File: src/rtl/uart_boot_loader.sv
// UART boot loader: assembles little-endian 32-bit words from received bytes
// and writes them to consecutive instruction-memory addresses. It holds the CPU
// core in reset until the end-of-program marker word arrives. An address
// overflow latches an error state that only rst can clear.
module uart_boot_loader #(
    parameter int          ADDR_W   = 8,
    parameter logic [31:0] END_WORD = 32'hFFFFFFFF
) (
    input  logic              clk,
    input  logic              rst,
    input  logic              rx_valid,
    input  logic [7:0]        rx_data,
    input  logic              rx_break,
    output logic              imem_we,
    output logic [ADDR_W-1:0] imem_addr,
    output logic [31:0]       imem_wdata,
    output logic              core_rst,
    output logic              load_done,
    output logic              load_err
);

    typedef enum logic [1:0] {
        S_LOAD  = 2'd0,
        S_DONE  = 2'd1,
        S_ERROR = 2'd2
    } state_t;

    state_t              state;
    state_t              state_nxt;
    logic [1:0]          byte_cnt;
    logic [31:0]         asm_word;
    logic [31:0]         word_nxt;
    logic [ADDR_W-1:0]   waddr;
    logic                addr_full;   // last write used the top address

    logic take_byte;
    logic word_done;
    logic is_end;

    // A break always wins over a coincident byte.
    assign take_byte = (state == S_LOAD) && rx_valid && !rx_break;
    assign word_done = take_byte && (byte_cnt == 2'd3);
    assign is_end    = (word_nxt == END_WORD);

    // Assembly register with the incoming byte merged into its lane.
    always_comb begin
        // NOTE: every always_comb output gets a default first so no path
        // leaves it unassigned, which would otherwise infer a latch.
        word_nxt = asm_word;
        case (byte_cnt)
            2'd0: word_nxt[7:0]   = rx_data;
            2'd1: word_nxt[15:8]  = rx_data;
            2'd2: word_nxt[23:16] = rx_data;
            2'd3: word_nxt[31:24] = rx_data;
            default: word_nxt = asm_word;
        endcase
    end

    // State register.
    always_ff @(posedge clk or posedge rst) begin
        // NOTE: sequential state uses non-blocking assignments so every
        // register samples pre-edge values, independent of statement order.
        if (rst) state <= S_LOAD;
        else     state <= state_nxt;
    end

    // Next-state logic: DONE and ERROR are terminal until reset.
    always_comb begin
        state_nxt = state;
        if (word_done) begin
            if (is_end)         state_nxt = S_DONE;
            else if (addr_full) state_nxt = S_ERROR;
        end
    end

    // State-decoded status outputs.
    always_comb begin
        core_rst  = (state != S_DONE);
        load_done = (state == S_DONE);
        load_err  = (state == S_ERROR);
    end

    // Byte assembly, write address and registered memory write port.
    always_ff @(posedge clk or posedge rst) begin
        if (rst) begin
            byte_cnt   <= 2'd0;
            asm_word   <= 32'd0;
            waddr      <= '0;
            addr_full  <= 1'b0;
            imem_we    <= 1'b0;
            imem_addr  <= '0;
            imem_wdata <= 32'd0;
        end else begin
            imem_we <= 1'b0;
            if (state == S_LOAD) begin
                if (rx_break) begin
                    byte_cnt <= 2'd0;
                end else if (rx_valid) begin
                    asm_word <= word_nxt;
                    byte_cnt <= byte_cnt + 2'd1;
                    if (byte_cnt == 2'd3 && !is_end && !addr_full) begin
                        imem_we    <= 1'b1;
                        imem_addr  <= waddr;
                        imem_wdata <= word_nxt;
                        waddr      <= waddr + ADDR_W'(1);
                        addr_full  <= (waddr == {ADDR_W{1'b1}});
                    end
                end
            end
        end
    end

endmodule

File: config.mk
export PLATFORM = asap7
export DESIGN_NAME = uart_boot_loader
export DESIGN_NICKNAME = d
export VERILOG_FILES = /design/src/rtl/uart_boot_loader.sv
export SDC_FILE = /design/constraint.sdc
export NUM_CORES = 1
export LEC_CHECK = 0
export BUFFER_PORTS_ARGS = -buffer_cell BUFx4_ASAP7_75t_R
export CAP_MARGIN = 20
export CORE_MARGIN = 2
export CORE_UTILIZATION = 45
export CORNER = BC
export DETAILED_ROUTE_END_ITERATION = 8
export HOLD_SLACK_MARGIN = 3.0
export PLACE_DENSITY = 0.64
export SLEW_MARGIN = 20
export SYNTH_ARGS = -nofsm -noshare
export SYNTH_HDL_FRONTEND = slang
export SYNTH_SLANG_ARGS = --single-unit
File: constraint.sdc
# times in ps, capacitances in fF
create_clock -name clk -period 307 [get_ports clk]
set_input_delay 30.7 -clock clk [delete_from_list [all_inputs] [get_ports clk]]
set_output_delay 30.7 -clock clk [all_outputs]
set_load 1 [all_outputs]
File: asap7_excerpts/config.mk
# From asap7/config.mk (excerpt)
# The design's config.mk overrides what is set with ?=.
export DONT_USE_CELLS          = *x1p*_ASAP7* *xp*_ASAP7*
export DONT_USE_CELLS          += SDF* ICG*
export IO_PLACER_H             ?= M4
export IO_PLACER_V             ?= M5
export PLACE_DENSITY ?= 0.60
export MIN_ROUTING_LAYER       ?= M2
export MIN_CLK_ROUTING_LAYER   ?= M4
export MAX_ROUTING_LAYER       ?= M7
File: asap7_excerpts/tech.lef
# From asap7/lef/asap7_tech_1x_201209.lef (excerpt)
LAYER M1
  TYPE ROUTING ;
  DIRECTION VERTICAL ;
  PITCH 0.036 ;
  WIDTH 0.018 ;
END M1
LAYER M2
  TYPE ROUTING ;
  DIRECTION HORIZONTAL ;
  WIDTH 0.018 ;
  PITCH 0.045 0.036 ;
END M2
LAYER M3
  TYPE ROUTING ;
  DIRECTION VERTICAL ;
  PITCH 0.036 ;
  WIDTH 0.018 ;
END M3
LAYER M4
  TYPE ROUTING ;
  DIRECTION HORIZONTAL ;
  PITCH 0.048 ;
  WIDTH 0.024 ;
END M4
LAYER M5
  TYPE ROUTING ;
  DIRECTION VERTICAL ;
  PITCH 0.048 ;
  WIDTH 0.024 ;
END M5
LAYER M6
  TYPE ROUTING ;
  DIRECTION HORIZONTAL ;
  PITCH 0.064 ;
  WIDTH 0.032 ;
END M6
LAYER M7
  TYPE ROUTING ;
  DIRECTION VERTICAL ;
  PITCH 0.064 ;
  WIDTH 0.032 ;
  TYPE ROUTING ;
  DIRECTION VERTICAL ;
END M7
# From asap7/lef/asap7sc7p5t_28_R_1x_220121a.lef (excerpt)
SITE asap7sc7p5t
  CLASS CORE ;
  SIZE 0.054 BY 0.270 ;
END asap7sc7p5t
File: asap7_excerpts/setRC.tcl
# From asap7/setRC.tcl (excerpt)
# kohm/um and fF/um, for estimates until the routed wires are extracted.
set_layer_rc -layer M2 -resistance 4.62311E-02 -capacitance 1.84542E-01
set_layer_rc -layer M3 -resistance 3.63251E-02 -capacitance 1.53955E-01
set_layer_rc -layer M4 -resistance 2.03083E-02 -capacitance 1.89434E-01
set_layer_rc -layer M5 -resistance 1.93005E-02 -capacitance 1.71593E-01
set_layer_rc -layer M6 -resistance 1.18619E-02 -capacitance 1.76146E-01
set_layer_rc -layer M7 -resistance 1.25311E-02 -capacitance 1.47030E-01
set_wire_rc -signal -resistance 3.23151E-02 -capacitance 1.73323E-01
set_wire_rc -clock -resistance 5.13971E-02 -capacitance 1.44549E-01
File: asap7_excerpts/cells.lib
/* Parts of the Liberty data used for synthesis and timing (excerpt, values as in the source).
   Cells: for some kinds of gate, the type with the most instances after synthesis (run 1). Some
   cells of the worst setup path after layout (run 1) are included. Some of that path's arcs have
   their delay table, with only the index points near the path's slews and loads. Where several
   tables fit an arc's edges, the slowest sets its delay; tables that set no delay on this path are
   left out. Units and nominal conditions, the same in each file, are given once. Everything else is
   left out. */
/* asap7/lib/NLDM/asap7sc7p5t_AO_RVT_FF_nldm_211120.lib.gz */
library (asap7sc7p5t_AO_RVT_FF_nldm_211120) {
  delay_model : table_lookup;
  capacitive_load_unit (1,ff);
  leakage_power_unit : "1pW";
  time_unit : "1ps";
  voltage_unit : "1V";
  nom_temperature : 0;
  nom_voltage : 0.77;
  operating_conditions (PVT_0P77V_0C) {
    process : 1;
    temperature : 0;
    voltage : 0.77;
  }
  lu_table_template (delay_template_7x7_x1) {
    variable_1 : input_net_transition;
    variable_2 : total_output_net_capacitance;
  }
  cell (AO21x1_ASAP7_75t_R) {
    area : 0.08748;
    pin (Y) {
      direction : output;
      function : "(A1 * A2) + (B)";
      timing () {
        related_pin : "B";
        timing_sense : positive_unate;
        timing_type : combinational;
        when : "(!A1 * A2)";
        cell_fall (delay_template_7x7_x1) {
          index_1 ("5, 10");
          index_2 ("1.44, 2.88, 5.76");
          values ( \
            "17.1689, 20.9613, 27.8794", \
            "18.2854, 22.0666, 28.9953" \
          );
        }
      }
    }
    pin (A1) {
      direction : input;
      capacitance : 0.620008;
    }
    pin (A2) {
      direction : input;
      capacitance : 0.634173;
    }
    pin (B) {
      direction : input;
      capacitance : 0.634463;
    }
  }
  cell (AOI21x1_ASAP7_75t_R) {
    area : 0.11664;
    leakage_power () {
      value : 80.7926;
    }
    pin (Y) {
      direction : output;
      function : "(!A1 * !B) + (!A2 * !B)";
    }
    pin (A1) {
      direction : input;
      capacitance : 1.23979;
    }
    pin (A2) {
      direction : input;
      capacitance : 1.08977;
    }
    pin (B) {
      direction : input;
      capacitance : 1.24162;
    }
  }
}
/* asap7/lib/NLDM/asap7sc7p5t_INVBUF_RVT_FF_nldm_220122.lib.gz */
library (asap7sc7p5t_INVBUF_RVT_FF_nldm_211120) {
  lu_table_template (delay_template_7x7_x1) {
    variable_1 : input_net_transition;
    variable_2 : total_output_net_capacitance;
  }
  cell (BUFx6f_ASAP7_75t_R) {
    area : 0.1458;
    pin (Y) {
      direction : output;
      function : "A";
      timing () {
        related_pin : "A";
        timing_sense : positive_unate;
        timing_type : combinational;
        cell_fall (delay_template_7x7_x1) {
          index_1 ("20, 40");
          index_2 ("11.52, 23.04, 46.08");
          values ( \
            "20.795, 25.6444, 34.9128", \
            "25.426, 30.38, 39.6808" \
          );
        }
      }
    }
    pin (A) {
      direction : input;
      capacitance : 1.33316;
    }
  }
  cell (INVx1_ASAP7_75t_R) {
    area : 0.04374;
    leakage_power () {
      value : 32.6162;
    }
    pin (Y) {
      direction : output;
      function : "!A";
    }
    pin (A) {
      direction : input;
      capacitance : 0.683716;
    }
  }
}
/* asap7/lib/NLDM/asap7sc7p5t_SIMPLE_RVT_FF_nldm_211120.lib.gz */
library (asap7sc7p5t_SIMPLE_RVT_FF_nldm_250407) {
  lu_table_template (delay_template_7x7) {
    variable_1 : input_net_transition;
    variable_2 : total_output_net_capacitance;
  }
  cell (AND3x1_ASAP7_75t_R) {
    area : 0.08748;
    cell_leakage_power : 64.4823;
    leakage_power () {
      value : 64.4823;
    }
    pin (Y) {
      direction : output;
      function : "(A * B * C)";
      timing () {
        related_pin : "C";
        timing_sense : positive_unate;
        timing_type : combinational;
        cell_fall (delay_template_7x7) {
          index_1 ("20, 40");
          index_2 ("0.72, 1.44");
          values ( \
            "15.9746, 17.9579", \
            "20.0091, 22.0642" \
          );
        }
      }
    }
    pin (A) {
      direction : input;
      capacitance : 0.653322;
    }
    pin (B) {
      direction : input;
      capacitance : 0.612447;
    }
    pin (C) {
      direction : input;
      capacitance : 0.645417;
    }
  }
  cell (OR4x2_ASAP7_75t_R) {
    area : 0.11664;
    pin (Y) {
      direction : output;
      function : "(A) + (B) + (C) + (D)";
      timing () {
        related_pin : "C";
        timing_sense : positive_unate;
        timing_type : combinational;
        cell_fall (delay_template_7x7) {
          index_1 ("5, 10, 20, 40");
          index_2 ("1.44, 2.88, 5.76");
          values ( \
            "31.1404, 34.4198, 39.6615", \
            "32.0426, 35.3186, 40.5636", \
            "33.772, 37.0467, 42.2917", \
            "37.1491, 40.4303, 45.6838" \
          );
        }
      }
    }
    pin (A) {
      direction : input;
      capacitance : 0.656953;
    }
    pin (B) {
      direction : input;
      capacitance : 0.61397;
    }
    pin (C) {
      direction : input;
      capacitance : 0.611683;
    }
    pin (D) {
      direction : input;
      capacitance : 0.629715;
    }
  }
  cell (XNOR2x2_ASAP7_75t_R) {
    area : 0.16038;
    pin (Y) {
      direction : output;
      function : "(A * B) + (!A * !B)";
      timing () {
        related_pin : "B";
        timing_sense : non_unate;
        timing_type : combinational;
        cell_rise (delay_template_7x7) {
          index_1 ("5, 10, 20");
          index_2 ("1.44, 2.88");
          values ( \
            "20.2804, 22.5535", \
            "21.748, 24.0141", \
            "24.3823, 26.647" \
          );
        }
      }
    }
    pin (A) {
      direction : input;
      capacitance : 1.08224;
    }
    pin (B) {
      direction : input;
      capacitance : 1.01434;
    }
  }
}
/* asap7/lib/NLDM/asap7sc7p5t_SEQ_RVT_FF_nldm_220123.lib */
library (asap7sc7p5t_SEQ_RVT_FF_nldm_220123) {
  lu_table_template (delay_template_7x7) {
    variable_1 : input_net_transition;
    variable_2 : total_output_net_capacitance;
  }
  cell (DFFASRHQNx1_ASAP7_75t_R) {
    area : 0.37908;
    leakage_power () {
      value : 190.671;
    }
    pin (QN) {
      direction : output;
      function : "IQN";
      timing () {
        related_pin : "CLK";
        timing_sense : non_unate;
        timing_type : rising_edge;
        cell_fall (delay_template_7x7) {
          index_1 ("10, 20");
          index_2 ("2.88, 5.76");
          values ( \
            "48.2945, 57.9249", \
            "51.0991, 60.73" \
          );
        }
      }
    }
    pin (CLK) {
      direction : input;
      capacitance : 0.503152;
    }
    pin (D) {
      direction : input;
      capacitance : 0.623429;
    }
    pin (RESETN) {
      direction : input;
      capacitance : 0.802909;
    }
    pin (SETN) {
      direction : input;
      capacitance : 1.16446;
    }
    ff (IQN,IQNN) {
      clear : "!SETN";
      clocked_on : "CLK";
      next_state : "!D";
      preset : "!RESETN";
    }
  }
}
; ---- Yosys cells after proc, flatten, opt, wreduce, memory -nomap -nowiden
; Cells that the tools add are included.
[word_totals]
reg_bits = 86
input_bits = 12
output_inout_bits = 44
wordCells = 47
[classes]
n_reduce_logical = 16
n_mux = 12
eq_ne = 8
n_bitwise = 1
add_sub_neg = 2
[op_table]
columns = cell, count
row1 = $eq 32x32->1 const B, 1
row2 = $mux 8, 4
row3 = $add 8x1->8 const B, 1
row4 = $eq 8x8->1 const B, 1
row5 = $mux 2, 4
row6 = $eq 2x2->1 const B, 3
row7 = $logic_and 1x1->1, 5
row8 = $eq 2x1->1 const B, 2
row9 = $logic_not 2->1, 2
row10 = $mux 1, 4
row11 = $reduce_and 2->1, 2
row12 = $reduce_and 4->1, 1
row13 = $reduce_bool 2->1, 2
row14 = $logic_not 1->1, 3
row15 = $reduce_and 3->1, 1
row16 = $add 2x1->2 const B, 1
row17 = $ne 2x1->1 const B, 1
row18 = $not 1->1, 1

; ---- Depth between registers and ports, before layout
; Gate-level depths: netlist (run 1).
[depth]
depth_word = 10
mapped_depth = 12
ltp_nobuf = 7

; ---- Worst setup path after synthesis (run 1)
; No wires, ideal clock.
[synth_path]
path_type = register -> register
start = register byte_cnt[1]
end = register imem_wdata[0]
path_buffers = 2
period_less_slack_ps = 270.7
setup_time_ps = 14.7
slack_ps = 36.3
t_arrival_ps = 256.0
stages_incl_launch_ff = 9
required_ps = 292.3
cell_sequence = DFFASRHQNx1 -> BUFx6f -> OR4x1 -> OA211x2 -> OR5x1 -> OR4x2 -> NAND2x2 -> BUFx3 -> OA21x2
[synth_via]
elab_chain_cells = 7
elab_cells_between_ends = 13
cone_classes = 4 x eq/ne / 4 x mux / 5 x reduce/logical
[synth_lines]
columns = element, line
row1 = start: declaration, 30  ; logic [1:0] byte_cnt;
row2 = start signal: assignment, 100  ; byte_cnt <= byte_cnt + 2'd1;
row3 = $eq 2x1->1 (tied with other cells), 50  ; case (byte_cnt)
row4 = $mux 8, 50
row5 = $eq 32x32->1, 43  ; assign is_end = (word_nxt == END_WORD);
row6 = $logic_not 1->1, 101  ; if (byte_cnt == 2'd3 && !is_end && !addr_full) begin
row7 = $logic_and 1x1->1 (2 in a row), 101
row8 = $reduce_and 4->1 (no line), --
row9 = end signal: assignment, 104  ; imem_wdata <= word_nxt;
row10 = end: declaration, 16  ; output logic [31:0] imem_wdata,
; Several ways; a longest one is shown, not always the timed one.
; A chain may end at the register's enable or synchronous reset.

; ---- Worst setup path after layout (run 1)
[layout_path]
start = register byte_cnt[0]
end = register waddr[1]
[layout_via]
elab_chain_cells = 7
elab_cells_between_ends = 13
cone_classes = 4 x eq/ne / 4 x mux / 5 x reduce/logical
[layout_lines]
columns = element, line
row1 = $eq 2x1->1 (tied with other cells), 50
row2 = $mux 8, 50
row3 = $eq 32x32->1, 43
row4 = $logic_not 1->1, 101
row5 = $logic_and 1x1->1 (*) (2 in a row), 101
row6 = $reduce_and 4->1 (no line) (*), --
row7 = end signal: assignment, 105  ; waddr <= waddr + ADDR_W'(1);
row8 = end: declaration, 33  ; logic [ADDR_W-1:0] waddr;
; Mark *: on every way between the ends. The rest lies on a longest branch, timed or not.

; ---- Use of the excerpt's cells after synthesis (run 1)
[synth_cells_by_type]
columns = cell_type, count, total_area_um2
row1 = DFFASRHQNx1, 86, 32.601
row2 = INVx1, 63, 2.756
row3 = AND3x1, 53, 4.636
row4 = AOI21x1, 50, 5.832
row5 = AO21x1, 38, 3.324
row6 = BUFx6f, 4, 0.583
row7 = XNOR2x2, 3, 0.481
row8 = OR4x2, 1, 0.117
row9 = types not in the excerpt (26), 176, 17.234
row10 = all cells, 474, 67.564

; ---- Worst setup path after layout (run 1), arc by arc
; With extracted wires. A load is pins plus wire; the timer also models wire resistance, so a delay can differ from the table's value at that load.
[layout_path_start]
path_type = register -> register
launch_clock_arrival_ps = 47.6
[layout_path_arcs]
columns = cell_type, pins, edges, input_wire_delay_ps, input_transition_ps, fanout, load_cap_fF, arc_delay_ps, t_out_ps
row1 = DFFASRHQNx1, CLK->QN, rise->fall, 0.0, 18.7, 3, 3.35, 52.2, 99.8
row2 = BUFx6f, A->Y, fall->fall, 0.2, 29.8, 23, 20.44, 25.4, 125.4
row3 = AND2x4, A->Y, fall->fall, 2.3, 24.3, 9, 6.79, 23.1, 150.8
row4 = AND2x2, B->Y, fall->fall, 0.6, 13.3, 1, 0.75, 15.5, 166.9
row5 = AO21x1, B->Y, fall->fall, 0.1, 6.1, 3, 2.56, 20.3, 187.3
row6 = OR5x1, D->Y, fall->fall, 0.1, 16.6, 1, 0.89, 33.8, 221.1
row7 = OR4x2, C->Y, fall->fall, 0.1, 12.1, 3, 4.28, 38.0, 259.2
row8 = BUFx4f, A->Y, fall->fall, 0.3, 20.6, 34, 24.37, 29.3, 288.8
row9 = AND3x1, C->Y, fall->fall, 2.4, 37.9, 1, 1.02, 20.4, 311.6
row10 = XNOR2x2, B->Y, fall->rise, 0.1, 8.9, 1, 0.96, 20.6, 332.3
[layout_capture]
t_arrival_ps = 332.4
required_ps = 341.7
slack_ps = 9.3

==> results of run 1 <==
cell families after synthesis:
logic type,count (synthesis),synth area share [%]
AOI/OAI and AO/OA,127,20.6
xor gates and xnor gates,5,1.23
buffers and inverters,97,8.33
other,1,0.0647
and+or+nand+nor,158,21.6
DFF,86,48.3
power breakdown:
group | total, mW | switching, mW | internal [mW]
Clock | 0.272 | 0.143 | 0.129
Sequential | 0.354 | 0.00324 | 0.351
Combinational | 0.0537 | 0.0351 | 0.0186
Total | 0.680 | 0.181 | 0.499
what timing repair did:
item / in CTS / in global routing
gates resized for setup: 0 / 1
endpoints found under the hold margin: 29 / 3
hold buffers: 5 / 3
setup endpoints to repair: 0 / 7
layer usage:
metal	vias up	part of all wire (%)	track usage (%)
M1	1794	-	-
M2	2700	42	16.6
M3	237	45	11.9
M4	38	9.3	1.93
M5	0	3.2	2.18
M6	0	0	0
M7	-	0	0
per-stage QoR:
step           power (mW)  hold slack (ps)  setup WS [ps]  instances  cell area, um^2
2_1_floorplan       0.405             33.6           36.3        559             71.3
3_3_place_gp        0.416             39.3           12.5        688             78.4
3_5_place_dp        0.416             39.3           10.6        688             78.4
4_1_cts             0.682             3.36           7.50        708             80.5
5_1_grt             0.698             5.66           2.69        711             80.8
6_report            0.680             7.99           9.32        711             80.8
cell type report:
| cell class | count | area (um^2) |
|---|---|---|
| Tie cell | 86 | 3.76 |
| Inverter | 65 | 2.89 |
| Tap cell | 88 | 2.57 |
| Fill cell | 803 | 63.6 |
| Sequential cell | 86 | 32.6 |
| Clock buffer | 13 | 1.57 |
| Timing Repair Buffer | 81 | 7.92 |
| Clock inverter | 2 | 0.175 |
| Multi-Input combinational cell | 290 | 29.3 |
worst max-delay path: stages, from the launching register on:
cell and delay [ps]:
DFFASRHQNx1 52, BUFx6f 25, AND2x4 23, AND2x2 16
AO21x1 20, OR5x1 34, OR4x2 38, BUFx4f 29
AND3x1 20, XNOR2x2 21
path summary, 6_finish.rpt:
kind / from / to / depth (start not counted)
min in group asynchronous: rst / imem_we$_DFF_PP0_ / 3
worst max register to register: byte_cnt[0]$_DFFE_PP0P_ / waddr[1]$_DFFE_PP0P_ / 9
worst min register to register: imem_wdata[1]$_DFFE_PP0P_ / imem_wdata[1]$_DFFE_PP0P_ / 1
worst min-delay path: rx_data[3] / asm_word[11]$_DFFE_PP0P_ / 2
worst max-delay path: byte_cnt[0]$_DFFE_PP0P_ / waddr[1]$_DFFE_PP0P_ / 9
max in group asynchronous: rst / asm_word[12]$_DFFE_PP0P_ / 4
sequential cells by signal, summed over array words and instances (netlist names):
register,count
byte_cnt,2
waddr,8
imem_addr,8
imem_we,1
addr_full,1
state,2
asm_word,32
imem_wdata,32
placed cells by master, fill, tap and decap left out, types with 3 or more instances in the layout:
cell	synthesis	final
AOI21x1	50	50
BUFx3	6	15
OR2x2	7	7
AND4x1	10	10
INVx2	2	3
NAND2x1	32	32
BUFx2	21	9
AND5x1	10	10
AND2x2	15	15
TIEHIx1	1	86
XNOR2x2	3	3
NOR2x1	17	17
AND3x1	53	53
OA21x2	24	24
AO21x1	38	38
AOI211x1	3	3
DFFASRHQNx1	86	86
INVx1	63	62
OR4x1	7	7
BUFx4	0	64
OAI21x1	5	5
==> flow_summary.toml, run 1 <==
[die]
row_count = 44
initial_core_util_pct = 46.8
boundaryPins = 56
coreArea_um2 = 144
dieWidth_um = 16.3
dieArea_um2 = 264
die_h_um = 16.3

[critical_path]
cp_data_arrival_time_ps = 332
cp_data_required_time_ps = 342
crit_type = "reg2reg"
worst_setup_path_end_kind = "register"
cp-start-kind = "register"
crit_path_max_fanout = 34
r2r_slack_ps = 9

[power_and_ir_drop]
ir_drop_uv = 2640
cellLeakagePower_nw = 53.3
power_density_mw_per_mm2 = 8420

[logic_synthesis]
synth_commonest_cells = "DFFASRHQNx1 (86), INVx1 (63), AND3x1 (53)"
syn_inst = 474
postSynthAreaPerCell_um2 = 0.143
yosysWarnings = 1
yosysSeqAreaShare_pct = 48.3
synth_most_common_cell = "DFFASRHQNx1"
synth_top_area_share_pct = 48.3
synth-async-reset-ratio_pct = 100
synthFlopType = "DFFASRHQNx1"
netlist.top_cell.by_area = "DFFASRHQNx1"
synth.distinct_cells = 34
netlist_top_cells_area = "DFFASRHQNx1 (48%), AOI21x1 (8.6%), AND3x1 (6.9%)"
synth_seq_cells = 86
netlist_area_um2 = 67.6

[route]
drtAntennaViolNets = 0
drt-pass1-iter-count = 3
wl_m4_um = 132
drt-total-wl_um = 1420
route.layer.m2.wl_um = 595
viasPerCell = 6.71
wl_per_cell_um = 2.00
vias = 4769
m3_wirelength_um = 646
drcViolationCount = 0
drtIter0Drc = 107

[cts]
h-tree-depth = 3
cts_tree = "done"
clk_path_buf_depth = 2
path_clk_slew_ps = 19
postCtsSetupRepairBufs = 0
cts_buffers = 9
worstSkewPairLatency_ps = 48
clockRootBuffer = "BUFx4"
cts.sinks = 86

[sta]
post-route-period-util_pct = 97.0
slew_headroom_pct = 65.0
hold_viol = 0
rsz0062_at_grt = "no"
worstMarginPinSlew_ps = 112
min_period_ps = 298
fin_skew_ps = 3.06
fin_setup_tns_ps = 0
max_freq_ghz = 3.36
finalMaxSlewViolations = 0
finalSetupViolations = 0

[finish]
nets = 631
post-route-util_pct = 56.0
antennaDiodeCount = 0
syn2layout_area_growth_pct = 19.6
drive_gt1_share_pct = 25.0

[grt]
grt_pass1_wl_um = 2300
grt_max_degree = 39
grt_usage_pct = 6.66
overflow = 0
grt_pass1_vias = 4346

[status]
status = "finished clean"

[min_path]
min_path_type = "in2reg"

[placed_design]
dpl.hpwl_um = 1080
place_congestion = 0.583
port_buffers = 55

[flow_run]
maxCapViolCount = 0
(Power assumes the default switching activity.)
==> inputs of run 2 (changes only) <==
Settings changed: CELL_PAD_IN_SITES_DETAIL_PLACEMENT set to 1, CELL_PAD_IN_SITES_GLOBAL_PLACEMENT set to 1, PLACE_DENSITY 0.64 to 0.76.
==> run 2 against run 1 <==
  * Cell count rose by 0.28%
  * Via count rose by 2.1%
  * Fmax rose by 0.98%
  * Sequential power barely moved
  * Worst hold slack got worse by 0.97 ps
  * Combinational power rose by 1%
  * Total power rose by 4.1%
==> flow_summary.toml, run 2 (synthesis results as in run 1) <==
[grt]
m4_usage_pct = 1.97
grt_pass1_vias = 4489
top_usage_layer = "M2"
grt_use_m2_pct = 17.4
grtUsagem3_pct = 13.5
grt_pass1_wl_um = 2440
grt_usage_pct = 7.17
overflow = 0
grt_max_degree = 40

[cts]
h-tree-depth = 3
path_clk_slew_ps = 19
worstSkewPairLatency_ps = 48
cts.sinks = 86
cts_tree = "done"
cts_buffers = 9
clk_path_buf_depth = 2
ctsResizeCount = 0
clockRootBuffer = "BUFx4"

[power_and_ir_drop]
total_power_uw = 708
ir_drop_uv = 2670
power_density_mw_per_mm2 = 8710
cellLeakagePower_nw = 53.8

[critical_path]
reg2reg_depth = 8
worst_setup_path_end_kind = "register"
cp_data_arrival_time_ps = 330
r2r_end = "waddr[6]$_DFFE_PP0P_"
r2r_slack_ps = 12
critPathCapture = "waddr[6]$_DFFE_PP0P_"
crit_path_max_fanout = 21
rr_startpoint = "byte_cnt[0]$_DFFE_PP0P_"
cp-start-kind = "register"
crit_type = "reg2reg"
startpoint = "byte_cnt[0]$_DFFE_PP0P_"
cp_data_required_time_ps = 342

[route]
viasPerCell = 6.83
drtAntennaViolNets = 0
wl_per_cell_um = 2.17
drtIter0Drc = 115
drcViolationCount = 0
drt-total-wl_um = 1540
drt-pass1-iter-count = 2
vias = 4870

[placed_design]
place_congestion = 0.591
dpl.hpwl_um = 1190
dp.cells = 691
port_buffers = 55
placed_cell_area_um2 = 78.7
dp_slack_ps = 15.5

[finish]
syn2layout_area_growth_pct = 20.2
mostFrequentLayoutCells = "DFFASRHQNx1 (86), TIEHIx1 (86), BUFx4 (64), INVx1 (62), AND3x1 (53)"
drive_gt1_share_pct = 25.3
post-route-util_pct = 56.3
nets = 633
antennaDiodeCount = 0
reg.largest.list = "asm_word: 32 flops, imem_wdata: 32 flops"
stdcell_area_um2 = 81.2
fin_cells = 713
nFillCells = 1050

[sta]
worstMarginPinSlew_ps = 75.9
fin_skew_ps = 2.92
hold_viol = 0
slew_headroom_pct = 76.3
post-route-period-util_pct = 96.0
fin_hold_ws_ps = 7.02
finalMaxSlewViolations = 0
min_period_ps = 295
max_freq_ghz = 3.39
fin_ws_ps = 12.2
rsz0062_at_grt = "no"
finalSetupViolations = 0
fin_setup_tns_ps = 0

[die]
dieArea_um2 = 264
coreArea_um2 = 144
dieWidth_um = 16.3
row_count = 44
initial_core_util_pct = 46.8
boundaryPins = 56
die_h_um = 16.3

[flow_run]
maxCapViolCount = 0

[min_path]
min_path_type = "in2reg"

[status]
status = "finished clean"
[run 2: changes by cell type in the layout (fill, tap and decap cells not counted)]
cell    before  now
BUFx8        2    1
BUFx6f       2    3
BUFx3       15   18
BUFx2        9    8
INVx5        0    1
BUFx12       1    3
INVx4        2    0
BUFx4f       1    0
[run 2: what timing repair did]
action / in CTS / in global routing
endpoints found under the setup margin: 0 / 0
hold buffers: 4 / 3
setup buffers: 0 / 0
hold endpoints to repair: 27 / 5
[run 2: how the worst min path moves through the flow]
stage                                          start                         end  slack (ps)  cells past startpoint
after global routing                      rx_data[2]    asm_word[10]$_DFFE_PP0P_           5                      2
after floorplan                           rx_data[0]    asm_word[24]$_DFFE_PP0P_          34                      1
after global placement      imem_addr[2]$_DFFE_PP0P_    imem_addr[2]$_DFFE_PP0P_          39                      1
after detailed placement  imem_wdata[18]$_DFFE_PP0P_  imem_wdata[18]$_DFFE_PP0P_          40                      1
final                                     rx_data[2]    asm_word[10]$_DFFE_PP0P_           7                      2
after CTS                                 rx_data[5]    asm_word[13]$_DFFE_PP0P_           3                      2
[run 2: worst max-delay path, cell delays in order (launching register included)]
cell and delay (ps):
DFFASRHQNx1 55, BUFx3 30, OR4x1 27, OA211x2 28, OR5x1 32, OR4x2 36, BUFx3 28, AND5x1 30
AOI21x1 11
[run 2: cell type report]
cell class,instances,area (um^2),area share [%]
flip-flops and latches,86,32.6,40.1
multi-input cells,290,29.3,36.1
clock inverters,1,0.102,0.126
inverters,65,2.89,3.55
repair buffers,83,8.14,10.0
well taps,88,2.57,3.16
tie cells,86,3.76,4.63
clock buffers,14,1.87,2.30
[run 2: power breakdown]
group,switching [mW],total [mW],internal [mW]
Combinational,0.0356,0.0543,0.0186
Sequential,0.00339,0.354,0.351
Clock,0.142,0.299,0.157
[run 2: per-layer routing]
| layer | wire length (um) | share of wire [%] |
|---|---|---|
| M2 | 638 | 41 |
| M3 | 730 | 47 |
| M4 | 131 | 8.5 |
| M5 | 44 | 2.8 |
| M6 | 0 | 0 |
| M7 | 0 | 0 |
==> inputs of run 3 (changes only) <==
Settings changed: REMOVE_ABC_BUFFERS set to 1.
==> run 3 against run 2 <==
  * Cell area grew 0.45%
  * Flip-flop and latch count stayed put
  * Largest power group unchanged
  * Total power increased by 1.0%
  * Core utilization up 0.25 points
  * Fmax shrank 0.44%
  * Largest cell class unchanged
==> flow_summary.toml, run 3 (synthesis results as in run 1) <==
[placed_design]
dpl.hpwl_um = 1170
placed_cell_area_um2 = 79.1
port_buffers = 55
dp_slack_ps = 16.3
place_congestion = 0.580

[flow_run]
maxCapViolCount = 0

[critical_path]
cp_data_arrival_time_ps = 332
worst_setup_path_end_kind = "register"
cp-start-kind = "register"
rr_startpoint = "byte_cnt[0]$_DFFE_PP0P_"
crit_type = "reg2reg"
reg2reg_depth = 8
startpoint = "byte_cnt[0]$_DFFE_PP0P_"
r2r_slack_ps = 11
crit_path_max_fanout = 26
r2r_end = "waddr[6]$_DFFE_PP0P_"
cp_data_required_time_ps = 343

[cts]
h-tree-depth = 3
path_clk_slew_ps = 20
clk_path_buf_depth = 2
ctsHoldBuffers = 6
worstSkewPairLatency_ps = 49
cts_tree = "done"
postCtsSetupRepairBufs = 0
ctsResizeCount = 0
cts_buffers = 9
clockRootBuffer = "BUFx4"
cts.sinks = 86

[finish]
syn2layout_area_growth_pct = 20.7
antennaDiodeCount = 0
stdcell_area_um2 = 81.6
reg.largest.list = "asm_word: 32 flops, imem_wdata: 32 flops"
nets = 636
post-route-util_pct = 56.5
mostFrequentLayoutCells = "DFFASRHQNx1 (86), TIEHIx1 (86), BUFx4 (64), INVx1 (62), AND3x1 (53)"
drive_gt1_share_pct = 25.8

[sta]
finalMaxSlewViolations = 0
min_period_ps = 296
max_freq_ghz = 3.38
post-route-period-util_pct = 96.5
worstMarginPinSlew_ps = 134
hold_viol = 0
slew_headroom_pct = 58.2
finalSetupViolations = 0
fin_ws_ps = 10.9
rsz0062_at_grt = "no"
fin_skew_ps = 3.70

[power_and_ir_drop]
cellLeakagePower_nw = 54.5
power_density_mw_per_mm2 = 8760
ir_drop_uv = 2320
total_power_uw = 715

[grt]
grt_pass1_vias = 4583
grt_max_degree = 41
overflow = 0
grt_usage_pct = 7.27
grt_pass1_wl_um = 2470

[route]
vias = 4913
wl_per_cell_um = 2.16
drt-pass1-iter-count = 4
viasPerCell = 6.85
drcViolationCount = 0
drt-total-wl_um = 1550
drtIter0Drc = 154
drtAntennaViolNets = 0

[die]
coreArea_um2 = 144
boundaryPins = 56
row_count = 44
die_h_um = 16.3
dieArea_um2 = 264
dieWidth_um = 16.3
initial_core_util_pct = 46.8

[min_path]
hold_start = "rx_data[3]"
min_to = "asm_word[27]$_DFFE_PP0P_"
min_path_cells = 2
min_path_type = "in2reg"

[status]
status = "finished clean"
==> run 3: changes by cell type in the layout (fill, tap and decap cells not counted) <==
cell | previous run | this run
BUFx3 | 18 | 22
INVx3 | 0 | 1
INVx4 | 0 | 1
BUFx2 | 8 | 6
==> run 3: power breakdown <==
group	internal [mW]	leakage (nW)	switching [mW]
combinational	0.0185	41.8	0.0356
sequential	0.351	10.9	0.00324
clock	0.157	1.72	0.150
==> run 3: cell type report <==
class | count | area [um^2]
tie | 86 | 3.76
tap | 88 | 2.57
clock inverter | 3 | 0.262
sequential | 86 | 32.6
multi-input combinational | 290 | 29.3
clock buffer | 13 | 1.79
fill | 1051 | 62.8
inverter | 65 | 2.89
timing repair buffer | 86 | 8.41
==> run 3: critical path, cell delays in order, from the launching register on <==
cell and delay [ps]:
DFFASRHQNx1 55, BUFx3 32, OR4x1 30, OA211x2 27
OR5x1 32, OR4x2 39, BUFx6f 24, AND5x1 28
AOI21x1 12
==> run 3: routing by layer <==
layer | wire length [um] | global-route usage (%) | up-vias
M5 | 45 | 2.31 | 0
M3 | 753 | 14.3 | 265
M7 | 0 | 0 | -
M1 | - | - | 1803
M4 | 149 | 2.20 | 40
M2 | 599 | 16.7 | 2805
M6 | 0 | 0 | 0
==> run 3: worst max path at each step <==
stage	end	slack (ps)	cells after the start
floorplan	waddr[0]$_DFFE_PP0P_	-158	7
global placement	waddr[6]$_DFFE_PP0P_	22	8
detailed placement	waddr[6]$_DFFE_PP0P_	16	8
CTS	waddr[6]$_DFFE_PP0P_	13	8
global route	waddr[6]$_DFFE_PP0P_	3	8
finish	waddr[6]$_DFFE_PP0P_	11	8
==> run 3: metrics by stage <==
step	hold WS [ps]	cells	setup TNS, ps
after floorplan	33.6	527	-6077
after global placement	39.2	695	0
after detailed placement	39.5	695	0
after CTS	4.72	717	0
after global routing	3.76	717	0
final	6.16	717	0
